[config.mk]
export PLATFORM = ihp-sg13g2
export DESIGN_NAME = dmem_arbiter
export DESIGN_NICKNAME = d
export VERILOG_FILES = /design/src/rtl/dmem_arbiter.sv
export SDC_FILE = /design/constraint.sdc
export NUM_CORES = 1
export LEC_CHECK = 0
export ABC_AREA = 1
export BUFFER_PORTS_ARGS = -buffer_cell sg13g2_buf_2
export CORE_ASPECT_RATIO = 2
export CORE_MARGIN = 25
export CORE_UTILIZATION = 46
export CTS_BUF_LIST = sg13g2_buf_16
export DETAILED_ROUTE_END_ITERATION = 10
export PLACE_DENSITY = 0.83
export RECOVER_POWER = 50
export SYNTH_ARGS = -nofsm -noshare
export SYNTH_HDL_FRONTEND = slang
export SYNTH_SLANG_ARGS = --single-unit
[constraint.sdc]
create_clock -name i_clk -period 1.2 [get_ports i_clk]
set_clock_uncertainty 0.2 [all_clocks]
set_input_delay 0.12 -clock i_clk [delete_from_list [all_inputs] [get_ports i_clk]]
set_output_delay 0.12 -clock i_clk [all_outputs]
set_load 0.02 [all_outputs]
[src/rtl/dmem_arbiter.sv]
// -----------------------------------------------------------------------------
// dmem_arbiter
//
// Shares one single-port, word-addressed data memory between two requesters.
//   port 0 : core load/store path (default priority holder)
//   port 1 : debug / program-loader path (protected from starvation)
//
// At most one access is granted per cycle. The granted port's request fields
// drive the memory directly. Load data from the memory is captured at the
// end of the grant cycle and returned one cycle later with an rvalid strobe.
//
// Build option:
//   DMEM_ARB_ROUND_ROBIN_EN  - when defined, the wait counter is replaced by a
//                              priority flag that flips after every contended
//                              grant, so the two ports strictly alternate.
//                              When undefined, port 0 has fixed priority and
//                              port 1 takes priority after P_MAX_WAIT
//                              consecutive denied cycles.
//
// Ports:
//   i_clk, i_rst_n                 clock, asynchronous active-low reset
//   i_pN_req/we/addr/f3/wdata      request from port N (held until granted)
//   o_pN_gnt                       combinational grant, access happens now
//   o_pN_rvalid, o_pN_rdata        registered load response (1-cycle latency)
//   o_mem_we/addr/f3/wdata         memory command
//   i_mem_rdata                    memory combinational read data
// -----------------------------------------------------------------------------
module dmem_arbiter #(
  parameter int P_ADDR_WIDTH = 11,
  parameter int P_DATA_WIDTH = 32,
  parameter int P_MAX_WAIT   = 4
) (
  input  logic                    i_clk,
  input  logic                    i_rst_n,

  input  logic                    i_p0_req,
  input  logic                    i_p0_we,
  input  logic [P_ADDR_WIDTH-1:0] i_p0_addr,
  input  logic [2:0]              i_p0_f3,
  input  logic [P_DATA_WIDTH-1:0] i_p0_wdata,
  output logic                    o_p0_gnt,
  output logic                    o_p0_rvalid,
  output logic [P_DATA_WIDTH-1:0] o_p0_rdata,

  input  logic                    i_p1_req,
  input  logic                    i_p1_we,
  input  logic [P_ADDR_WIDTH-1:0] i_p1_addr,
  input  logic [2:0]              i_p1_f3,
  input  logic [P_DATA_WIDTH-1:0] i_p1_wdata,
  output logic                    o_p1_gnt,
  output logic                    o_p1_rvalid,
  output logic [P_DATA_WIDTH-1:0] o_p1_rdata,

  output logic                    o_mem_we,
  output logic [P_ADDR_WIDTH-1:0] o_mem_addr,
  output logic [2:0]              o_mem_f3,
  output logic [P_DATA_WIDTH-1:0] o_mem_wdata,
  input  logic [P_DATA_WIDTH-1:0] i_mem_rdata
);

  // 1 when port 1 wins a contended cycle.
  logic prio1;

`ifdef DMEM_ARB_ROUND_ROBIN_EN
  logic prio_reg;

  // Only contended grants move priority; an uncontested grant leaves it alone.
  always_ff @(posedge i_clk or negedge i_rst_n) begin
    if (!i_rst_n) begin
      prio_reg <= 1'b0;
    end else if (i_p0_req && i_p1_req && (o_p0_gnt || o_p1_gnt)) begin
      prio_reg <= ~prio_reg;
    end
  end

  assign prio1 = prio_reg;
`else
  localparam logic [3:0] LP_MAX_WAIT = 4'(P_MAX_WAIT);

  logic [3:0] wait_cnt_reg;

  // Counts consecutive cycles port 1 asked and was refused. Any cycle port 1
  // is served or stops asking restarts the count.
  always_ff @(posedge i_clk or negedge i_rst_n) begin
    if (!i_rst_n) begin
      wait_cnt_reg <= 4'd0;
    end else if (!i_p1_req || o_p1_gnt) begin
      wait_cnt_reg <= 4'd0;
    end else if (wait_cnt_reg != LP_MAX_WAIT) begin
      wait_cnt_reg <= wait_cnt_reg + 4'd1;
    end
  end

  assign prio1 = (wait_cnt_reg == LP_MAX_WAIT);
`endif

  // Grant: a lone requester always wins; under contention the priority holder
  // wins. Both grants are held low while reset is asserted.
  always_comb begin
    o_p0_gnt = 1'b0;
    o_p1_gnt = 1'b0;
    if (i_rst_n) begin
      if (i_p0_req && (!i_p1_req || !prio1)) begin
        o_p0_gnt = 1'b1;
      end else if (i_p1_req) begin
        o_p1_gnt = 1'b1;
      end
    end
  end

  // Memory command mux. With no grant the fields follow port 0 so the bus is
  // stable; the write enable is what keeps the memory safe.
  always_comb begin
    o_mem_we    = (o_p0_gnt & i_p0_we) | (o_p1_gnt & i_p1_we);
    o_mem_addr  = i_p0_addr;
    o_mem_f3    = i_p0_f3;
    o_mem_wdata = i_p0_wdata;
    if (o_p1_gnt) begin
      o_mem_addr  = i_p1_addr;
      o_mem_f3    = i_p1_f3;
      o_mem_wdata = i_p1_wdata;
    end
  end

  // Per-port load response registers.
  logic [1:0]              gnt;
  logic [1:0]              req_we;
  logic [1:0]              rvalid_reg;
  logic [P_DATA_WIDTH-1:0] rdata_reg [2];

  assign gnt    = {o_p1_gnt, o_p0_gnt};
  assign req_we = {i_p1_we, i_p0_we};

  genvar gi;
  generate
    for (gi = 0; gi < 2; gi++) begin : g_resp
      always_ff @(posedge i_clk or negedge i_rst_n) begin
        if (!i_rst_n) begin
          rvalid_reg[gi] <= 1'b0;
          rdata_reg[gi]  <= '0;
        end else begin
          rvalid_reg[gi] <= gnt[gi] & ~req_we[gi];
          // Only a granted load updates the word; otherwise it is held.
          if (gnt[gi] && !req_we[gi]) begin
            rdata_reg[gi] <= i_mem_rdata;
          end
        end
      end
    end
  endgenerate

  assign o_p0_rvalid = rvalid_reg[0];
  assign o_p1_rvalid = rvalid_reg[1];
  assign o_p0_rdata  = rdata_reg[0];
  assign o_p1_rdata  = rdata_reg[1];

endmodule
Yosys cells after proc, flatten, opt, wreduce, memory -nomap -nowiden
Cells that the tools add are included.

Register bits: 70. Input bits: 130. Logic and storage cells: 35. Output and inout port bits: 115.

Muxes and demuxes: 10. Reduce and logical (&&, ||, !) cells: 10. Equality and inequality tests: 2. Bitwise logic cells: 7. $add $sub $neg: 1.

Operator list (number): 2-to-1 mux 32 bit (1); 2-to-1 mux 11 bit (1); 2-to-1 mux 4 bit (2); 2-to-1 mux 1 bit (5); adder 4 x 1 -> 4 bit, second input constant (1); AND 1 bit (4); == test 4 x 3 -> 1 bit, second input constant (1); zero test 1 bit (4); != test 4 x 3 -> 1 bit, second input constant (1); logical AND 1 bit (3); 2-to-1 mux 3 bit (1); logical OR 1 bit (2); NOT 1 bit (2); nonzero test 2 bit (1); bitwise OR 1 bit (1).

Longest topological paths before layout
Gate-level depths: netlist of the first run.

Depth after elaboration: 8. Depth in mapped cells: 9. Mapped depth without buffers: 7.

Least setup slack after synthesis of the first run
Ideal clock, no wire load.

Path kind: reg-to-output. Start point: register wait_cnt_reg[2]. End point: output o_mem_addr[0]. Path buffers: 3. Stages on the path, launching flop included: 10. Required time: 0.880 ns. Data arrival time: 0.947 ns. Slack: -0.067 ns. Cells stage by stage: dfrbpq_1 -> nand2_1 -> nor2b_2 -> nand2_2 -> nand2_2 -> nand2_1 -> buf_4 -> buf_8 -> buf_4 -> o21ai_1.

Longest elaborated chain between the ends: 7.

Ends and longest elaborated chain: from (decl) (RTL line 80) `logic [3:0] wait_cnt_reg;`; from (signal assigned) (RTL line 90) `wait_cnt_reg <= wait_cnt_reg + 4'd1;`; == test 4 x 3 -> 1 bit (RTL line 94) `assign prio1 = (wait_cnt_reg == LP_MAX_WAIT);`; zero test 1 bit (RTL line 103) `if (i_p0_req && (!i_p1_req || !prio1)) begin`; logical OR 1 bit (RTL line 103); logical AND 1 bit (RTL line 103); 2-to-1 mux 1 bit (RTL line 103); 2-to-1 mux 1 bit (RTL line 102) `if (i_rst_n) begin`; 2-to-1 mux 11 bit (RTL line 118) `if (o_p1_gnt) begin`; to (decl) (RTL line 55) `output logic [P_ADDR_WIDTH-1:0] o_mem_addr,`.

Every way passes these cells.

Worst setup path after layout of the first run
Start point: register wait_cnt_reg[3]. End point: output o_mem_wdata[6].

Longest elaborated chain between the ends: 7.

Ends and longest elaborated chain: == test 4 x 3 -> 1 bit (RTL line 94); zero test 1 bit (RTL line 103); logical OR 1 bit (RTL line 103); logical AND 1 bit (RTL line 103); 2-to-1 mux 1 bit (RTL line 103); 2-to-1 mux 1 bit (RTL line 102); 2-to-1 mux 32 bit (RTL line 118); to (decl) (RTL line 57) `output logic [P_DATA_WIDTH-1:0] o_mem_wdata,`.

Every way passes these cells.

==> results of run 1 <==
==> repair_timing <==
| action | in CTS | in global routing |
|---|---|---|
| hold buffers | 33 | 0 |
| gates resized for setup | 39 | 68 |
| pin swaps | 7 | 8 |
| setup buffers | 12 | 6 |
| setup endpoints to repair | 110 | 115 |
| hold endpoints to repair | 67 | 0 |
==> worst max-delay path: cells and delay by family, from the launching register on <==
kind                   cells  cell delay [ns]
buffers and inverters      4             0.37
AOI/OAI and AO/OA          1             0.13
and+or+nand+nor            4             0.32
DFF                        1             0.17
==> power breakdown <==
group | internal, mW | switching [mW]
clock | 2.08 | 0.878
combinational | 0.693 | 0.940
sequential | 3.66 | 0.169
total | 6.43 | 1.99
==> per-layer routing <==
metal,share of wire,wire length [um]
Metal3,0.45,12330
Metal4,0.089,2476
Metal2,0.46,12860
Metal5,0.00043,12
==> cells in the final DEF (no fill, tap or decap) <==
cell,Yosys,final
buf_1,27,98
xnor2_1,1,1
nor2b_2,1,1
a21oi_2,0,1
inv_2,1,2
o21ai_1,47,47
nor2_1,4,3
buf_4,5,9
xor2_1,1,1
nand4_1,65,65
dfrbpq_2,0,1
nor2_2,1,2
inv_1,56,70
nand2_2,2,60
buf_8,1,22
buf_16,0,22
nand3_1,3,3
nor2b_1,2,2
nand2_1,181,123
dfrbpq_1,70,69
buf_2,5,219
dlygate4sd3_1,0,33
==> worst paths after layout <==
kind / startpoint / end
max in group asynchronous: i_rst_n / o_p1_rdata[15]
worst min-delay path: o_p1_rdata[16] / o_p1_rdata[16]
worst max register to register: wait_cnt_reg[3] / o_p1_rdata[27]
worst max-delay path: wait_cnt_reg[3] / o_mem_wdata[6]
min in group asynchronous: i_rst_n / o_p1_rdata[19]
worst min register to register: o_p1_rdata[16] / o_p1_rdata[16]
==> final cells by class <==
class                           instances  area (um2)  share of cell area
Timing Repair Buffer                  386        4113              0.3566
Inverter                               57       313.9             0.02721
Clock buffer                           17       771.1             0.06684
Clock inverter                         15       81.65            0.007078
Sequential cell                        70        3431              0.2974
Multi-Input combinational cell        309        2825              0.2449
==> cells by family after synthesis <==
group | share of synthesized area
and+or+nand+nor | 0.3203
buffers and inverters | 0.09718
AOI/OAI and AO/OA | 0.06515
xor gates and xnor gates | 0.004343
DFF | 0.5130
==> summary.txt, run 1 <==
Floorplanning
  • IO Count: 245
  • Die Y: 220.5 um
  • Core Box Area: 0.01405 mm2
  • # rows: 44
  • Initial Util: 0.4757
  • Die ar.: 0.02982 mm2
  • DIE WIDTH: 135.2 um
  • Well Taps: 0

GRT
  • Metal4 Use GR: 0.01216
  • GR Util Metal3: 0.1890
  • Largest net degree at the start of global routing: 17
  • Grt peak-use layer: Metal2
  • Vias in the first global route: 4,712
  • Initial antenna violation count: 0
  • First-pass GRT wire length: 37,140 um
  • Metal2 Use GR: 0.2822
  • GRT overflow: 0
  • All-Layer GR Usage: 0.1183

Worst setup path
  • Critical Path Fanout Max: 8
  • Endpoint type of the worst setup path: output pin
  • Critical Setup Path Class: flop to output pin
  • Crit-path max cell delay: 0.17 ns
  • Crit path DAT: 1.21 ns
  • Reg2reg setup slack: -0.15 ns
  • Reg2reg path depth: 11
  • CP cell instances: inv_2 > nor2b_2 > nand2_2 > nand2_2 > nand2_2 > buf_8 > buf_16 > o21ai_1 > buf_2
  • Worst path required time: 0.88 ns
  • Worst setup SP type: flop
  • Crit path top cell by count: nand2_2
  • Slowest CP cell: dfrbpq_1

Power and ir drop
  • VDD IR max: 5.273 mV
  • Leak pwr: 288.1 nW
  • Power Density: 729.4 mW/mm2
  • Total Power: 8.414 mW

Logic synthesis
  • Cell taking the most area after synthesis: dfrbpq_1
  • Yosys reg bits: 70
  • Register area share after synthesis: 0.5130
  • Yosys warnings: 1
  • Mapped Nets: 604
  • Yosys top cell area share: 0.5130
  • Synth cell count leaders: 181 x nand2_1, 70 x dfrbpq_1, 65 x nand4_1, 56 x inv_1, 47 x o21ai_1
  • Distinct cells, synth: 19
  • Gate Count Post-Synth: 474
  • Top area cells in the synthesized netlist: dfrbpq_1 51%, nand2_1 20%, nand4_1 11%
  • Post-synthesis average cell area: 14.10 um2
  • Synth Flop Type: dfrbpq_1
  • Mapped cell area: 0.006684 mm2
  • Most numerous cell in the Yosys netlist: nand2_1

Timing
  • Relative slew slack: 0.9187
  • Worst-margin pin slew: 0.2039 ns
  • Number of failing hold endpoints at the final stage: 0
  • Crit path time final: 1.535 ns
  • Final Max Slew Viols: 0
  • TNS Setup: -19.86 ns
  • Fin Hold WS: 0.08129 ns
  • Unrepaired setup endpoints after global routing: true
  • Tcrit/Tclk final: 1.279
  • Max-fanout violation count: 1
  • Final setup violation count: 115
  • Peak Freq: 0.6517 GHz
  • Final worst setup slack: -0.3345 ns

Job
  • Max cap viols: 0

Min path
  • Hold Path Depth: 2
  • Hold crit path type: flop to flop

Detailed routing
  • Vias per inst: 5.869
  • Post-detailed-route count of antenna-violating nets: 0
  • DRT iter0 DRCs: 386
  • # DRC: 0
  • Vias after detailed routing: 5,012
  • Total iterations of the first detailed-routing run: 5
  • Aggregate routed wire length: 27,680 um
  • Drt wl/cell: 32.41 um

Final layout
  • Fillcell total: 495
  • Post-route cell area: 0.01154 mm2
  • Total Nets Final: 971
  • Non-Filler Instances: 854
  • Diode count: 0
  • Share of layout cells above drive strength 1: 0.3970
  • Synthesis-to-finish area growth: 72.58%
  • Util after Layout: 0.8210

CTS
  • Num CTS Buffers: 17
  • Clk buf depth: 2
  • CTS clock-pin slew for the worst setup and hold paths: 0.02 ns
  • Htree depth: 4
  • Clk Latency, worst-skew pair: 0.21 ns
  • TritonCTS Sinks: 70
  • CTS tree: built
  • Root Buffer: buf_16

Placed design
  • Final Wtd Congestion: 0.6825
  • Post-DP Area: 0.009536 mm2
  • PortBufs: 244
  • Placed cells: 780
  • Dpl ws: -0.1729 ns
  • DP HPWL: 19,800 um

Run status
  • Failing checks: max-fanout violations, negative setup slack
  • Status: complete, but fails checks
Note: power is estimated with default switching activity, not from simulation.
==> inputs of run 2 (changes only) <==
- CORE_ASPECT_RATIO: 2 -> default
- GPL_ROUTABILITY_DRIVEN: default -> 0
- PLACE_DENSITY: 0.83 -> 0.94
==> run 2 against run 1 <==
The flow still finishes with violations (max-fanout violations, negative setup slack). Non-clock buffer count fell by 4. Combinational power up 8%. Sequential power barely moved. Critical endpoint is now o_p1_rdata[18]. Final cell count shrank 0.47%. Clock power increased by 3%. Global-route usage up 0.82 points. Routed wire length rose by 17%.
==> summary.txt, run 2 (same netlist as run 1, synthesis figures left out) <==
Detailed routing
  • DRT iter0 DRCs: 668
  • Vias per inst: 6.493
  • Post-detailed-route count of antenna-violating nets: 0
  • Vias after detailed routing: 5,519
  • Drt wl/cell: 38.22 um
  • # DRC: 0
  • Aggregate routed wire length: 32,490 um
  • Total iterations of the first detailed-routing run: 5

GRT
  • Initial antenna violation count: 0
  • First-pass GRT wire length: 39,410 um
  • GRT overflow: 0
  • All-Layer GR Usage: 0.1265
  • Metal2 Use GR: 0.3341
  • GR Util Metal3: 0.1736
  • Vias in the first global route: 4,798
  • Metal4 Use GR: 0.01870
  • Grt peak-use layer: Metal2
  • Largest net degree at the start of global routing: 17

Floorplanning
  • Initial Util: 0.4754
  • IO Count: 245
  • # rows: 31
  • Die ar.: 0.02909 mm2
  • Die Y: 170.5 um
  • Well Taps: 0
  • Core Box Area: 0.01406 mm2
  • DIE WIDTH: 170.5 um

CTS
  • CTS clock-pin slew for the worst setup and hold paths: 0.03 ns
  • Htree depth: 4
  • Num CTS Buffers: 17
  • Root Buffer: buf_16
  • CTS tree: built
  • TritonCTS Sinks: 70
  • Clk buf depth: 2
  • Clk Latency, worst-skew pair: 0.21 ns

Timing
  • TNS Setup: -30.98 ns
  • Number of failing hold endpoints at the final stage: 0
  • Worst-margin pin slew: 0.2588 ns
  • Final setup violation count: 125
  • Crit path time final: 1.612 ns
  • Tcrit/Tclk final: 1.343
  • Unrepaired setup endpoints after global routing: true
  • Peak Freq: 0.6204 GHz
  • Max-fanout violation count: 1
  • Final worst setup slack: -0.4119 ns
  • Final Max Slew Viols: 0
  • Relative slew slack: 0.8968

Worst setup path
  • Worst setup SP type: flop
  • Endpoint type of the worst setup path: flop
  • Critical Path Fanout Max: 8
  • Crit path DAT: 1.50 ns
  • Critical Setup Path Class: flop to flop
  • Reg2reg path depth: 12
  • Worst path required time: 1.08 ns

Final layout
  • Diode count: 0
  • Commonest non-fill, non-tap cell in the layout: buf_2
  • Fillcell total: 451
  • Commonest cells after routing, fill and taps aside: 218 x buf_2, 120 x nand2_1, 82 x buf_1, 69 x inv_1, 69 x dfrbpq_1
  • Synthesis-to-finish area growth: 76.00%
  • Total Nets Final: 967
  • Share of layout cells above drive strength 1: 0.4188

Run status
  • Status: complete, but fails checks
  • Failing checks: max-fanout violations, negative setup slack

Job
  • Max cap viols: 0

Min path
  • Hold Path Depth: 2
  • Hold crit path type: flop to flop

Power and ir drop
  • Total Power: 8.677 mW
  • Leak pwr: 288.1 nW
  • Power Density: 737.6 mW/mm2
  • VDD IR max: 13.45 mV

Placed design
  • DP HPWL: 19,610 um
  • PortBufs: 244
==> run 2: layer usage <==
layer	up-vias	wire (um)
Metal5	-	47
Metal4	11	4681
Metal3	527	12630
Metal2	2647	15130
Metal1	2334	-
==> run 2: final cells by class <==
cell class	count	area, um2	share of cell area
timing repair buffer	382	4318	0.3671
multi-input combinational	309	2843	0.2417
clock buffer	17	771.1	0.06555
sequential	70	3431	0.2916
inverter	57	319.3	0.02714
clock inverter	15	81.65	0.006940
==> run 2: path summary, 6_finish.rpt <==
path,to,slack (ns),startpoint
max,o_p1_rdata[18],-0.41,wait_cnt_reg[3]
min,o_p0_rdata[19],0.09,o_p0_rdata[19]
max reg2reg,o_p1_rdata[18],-0.41,wait_cnt_reg[3]
min reg2reg,o_p0_rdata[19],0.09,o_p0_rdata[19]
max in group asynchronous,o_p1_rdata[25],-0.01,i_rst_n
min in group asynchronous,wait_cnt_reg[3],0.28,i_rst_n
==> run 2: metrics by stage <==
step                cell area [um2]    util  instances  hold WS [ns]  setup WS, ns
floorplan                      6751       -        474      0.009550      -0.04578
global placement               9533  0.6779        770       0.07621      -0.08169
detailed placement             9533  0.6779        770       0.08005       -0.1598
CTS                           11310  0.8043        841       0.08713       -0.2959
global route                  11760  0.8366        850        0.1039       -0.4952
finish                        11760  0.8366        850       0.09333       -0.4119
==> run 2: power breakdown <==
part           internal, mW  switching [mW]
combinational         0.724            1.04
clock                  2.08           0.971
sequential             3.66           0.208
total                  6.46            2.22
==> run 2: repair_timing <==
item,in CTS,in global routing
setup buffers,5,10
hold buffers,34,0
setup endpoints to repair,113,119
pin swaps,16,26
resized for setup,37,84
endpoints found under the hold margin,66,0
==> run 2: worst max-delay path, stage by stage, from the launching register on <==
cell,delay (ns)
dfrbpq_1,0.17
inv_2,0.03
nor2b_2,0.12
nand2_2,0.09
nand2_2,0.07
buf_1,0.10
buf_8,0.09
nand3_1,0.12
buf_2,0.14
buf_1,0.09
buf_4,0.10
nand2_1,0.07
nand2_1,0.08
==> inputs of run 3 (changes only) <==
- clock period: 1.2 -> 1.5 ns (I/O delays scaled with it)
==> run 3 against run 2 <==
The run still ends with max-fanout violations, negative setup slack unresolved. Combinational power is 29% lower. Sequential share of layout area increased by 0.94 points. Setup slack gained 0.35 ns. First-iteration DRC count fell by 15%. Largest cell class unchanged. Sequential power decreased by 21%. Power down 24%. Register-to-register slack improved by 0.48 ns.
==> summary.txt, run 3 (same netlist as run 1, synthesis figures left out) <==
Run status
  • Status: complete, but fails checks
  • Failing checks: max-fanout violations, negative setup slack

Detailed routing
  • Total iterations of the first detailed-routing run: 5
  • WL Metal2: 12,120 um
  • Post-detailed-route count of antenna-violating nets: 0
  • Vias per inst: 6.023
  • Metal4 WL: 2516 um
  • # DRC: 0
  • DRT iter0 DRCs: 567
  • Drt wl/cell: 32.21 um
  • Metal3 wire length: 12,110 um
  • Aggregate routed wire length: 26,800 um
  • Vias after detailed routing: 5,011

Power and ir drop
  • Internal: 5.097 mW
  • Total Power: 6.618 mW
  • Sw Pwr: 1.521 mW
  • Combinational power share: 0.189
  • VDD IR max: 11.98 mV
  • Switch share: 0.2298
  • Leak pwr: 295.9 nW
  • Power Density: 580.7 mW/mm2
  • Clock power share: 0.352
  • Sequential share of power: 0.460

Final layout
  • Share of layout cells above drive strength 1: 0.3257
  • Util after Layout: 0.8105
  • Synthesis-to-finish area growth: 70.49%
  • Diode count: 0
  • Commonest cells after routing, fill and taps aside: 198 x buf_2, 164 x nand2_1, 107 x buf_1, 69 x dfrbpq_1
  • Total Nets Final: 954
  • Commonest non-fill, non-tap cell in the layout: buf_2

Timing
  • Fin Hold WS: 0.03895 ns
  • Peak Freq: 0.6419 GHz
  • Tcrit/Tclk final: 1.039
  • Final Max Slew Viols: 0
  • Number of failing hold endpoints at the final stage: 0
  • Max-fanout violation count: 1
  • Relative slew slack: 0.9046
  • Unrepaired setup endpoints after global routing: true
  • Final worst setup slack: -0.05777 ns
  • Final setup violation count: 43
  • Worst-margin pin slew: 0.2391 ns
  • Crit path time final: 1.558 ns

Floorplanning
  • Core Box Area: 0.01406 mm2
  • IO Count: 245
  • Well Taps: 0
  • DIE WIDTH: 170.5 um
  • Die Y: 170.5 um
  • # rows: 31
  • Die ar.: 0.02909 mm2
  • Initial Util: 0.4754

Worst setup path
  • Endpoint type of the worst setup path: output pin
  • Reg2reg path depth: 13
  • Worst path required time: 1.15 ns
  • Critical Path Fanout Max: 8
  • Critical Setup Path Class: flop to output pin
  • Setup crit start: wait_cnt_reg[3]
  • R2r endpoint: o_p0_rdata[6]
  • Reg2reg setup slack: 0.07 ns
  • Crit path DAT: 1.21 ns
  • Worst setup SP type: flop
  • Worst reg2reg path startpoint: wait_cnt_reg[3]

Min path
  • Hold crit path type: input port to flop
  • Hold Path Depth: 4
  • HP Start: i_p0_we
  • WHS Endpoint: o_p0_rdata[2]

GRT
  • Largest net degree at the start of global routing: 17
  • Initial antenna violation count: 0
  • GRT overflow: 0
  • Vias in the first global route: 4,771
  • All-Layer GR Usage: 0.1211
  • First-pass GRT wire length: 37,840 um

CTS
  • Num CTS Buffers: 17
  • Root Buffer: buf_16
  • Clk Latency, worst-skew pair: 0.21 ns
  • CTS clock-pin slew for the worst setup and hold paths: 0.02 ns
  • Clk buf depth: 2
  • TritonCTS Sinks: 70
  • CTS tree: built
  • Htree depth: 4

Placed design
  • PortBufs: 244
  • DP HPWL: 19,280 um

Job
  • Max cap viols: 0
-- run 3: per-layer routing --
layer | up-vias | GRT usage | share of wire
Metal1 | 2312 | - | -
Metal2 | 2303 | 0.2939 | 0.45
Metal3 | 384 | 0.1913 | 0.45
Metal4 | 12 | 0.01169 | 0.094
Metal5 | - | 0 | 0.0022
-- run 3: how the worst max path moves through the flow --
stage	slack, ns	endpoint
after floorplan	0.20	o_mem_addr[0]
after global placement	0.07	o_p1_rdata[19]
after detailed placement	0.05	o_p1_rdata[19]
after CTS	-0.03	o_mem_addr[2]
after global routing	-0.14	o_mem_wdata[8]
final	-0.06	o_mem_we
-- run 3: power by group through the flow --
| stage | sequential (mW) | clock [mW] | combinational [mW] |
|---|---|---|---|
| floorplan | 3.20 | 0 | 0.337 |
| global placement | 3.04 | 0 | 1.07 |
| detailed placement | 3.05 | 0 | 1.10 |
| CTS | 3.04 | 2.32 | 1.23 |
| global route | 3.07 | 2.42 | 1.34 |
| finish | 3.04 | 2.33 | 1.25 |
-- run 3: metrics by stage --
stage | TNS, ns | worst slack [ns] | instance area, um2 | instances
detailed placement | 0 | 0.04647 | 9150 | 755
floorplan | 0 | 0.2034 | 6684 | 474
global route | -4.749 | -0.1357 | 11400 | 832
CTS | -0.7130 | -0.03313 | 11120 | 827
global placement | 0 | 0.07134 | 9150 | 755
finish | -0.9245 | -0.05777 | 11400 | 832
-- run 3: area by class of cell --
cell class	count	area, um2
clock inverters	10	54.43
multi-input cells	309	2671
repair buffers	369	4155
inverters	57	313.9
flip-flops and latches	70	3431
fillers	488	2665
clock buffers	17	771.1
-- run 3: critical path: stages (launching register included) --
cell and delay (ns):
dfrbpq_1 0.17, inv_2 0.03, nor2b_2 0.11, nand2_2 0.06
nand2_2 0.04, nand2_2 0.07, buf_16 0.11, buf_2 0.09
buf_16 0.08, o21ai_1 0.09, buf_2 0.14
-- run 3: repair_timing --
item                                   in CTS  in global routing
gates resized for setup                    53                 43
pin swaps                                   6                  9
setup endpoints to repair                  48                 91
hold buffers                               33                  0
endpoints found under the hold margin      68                  0
setup buffers                              12                  5
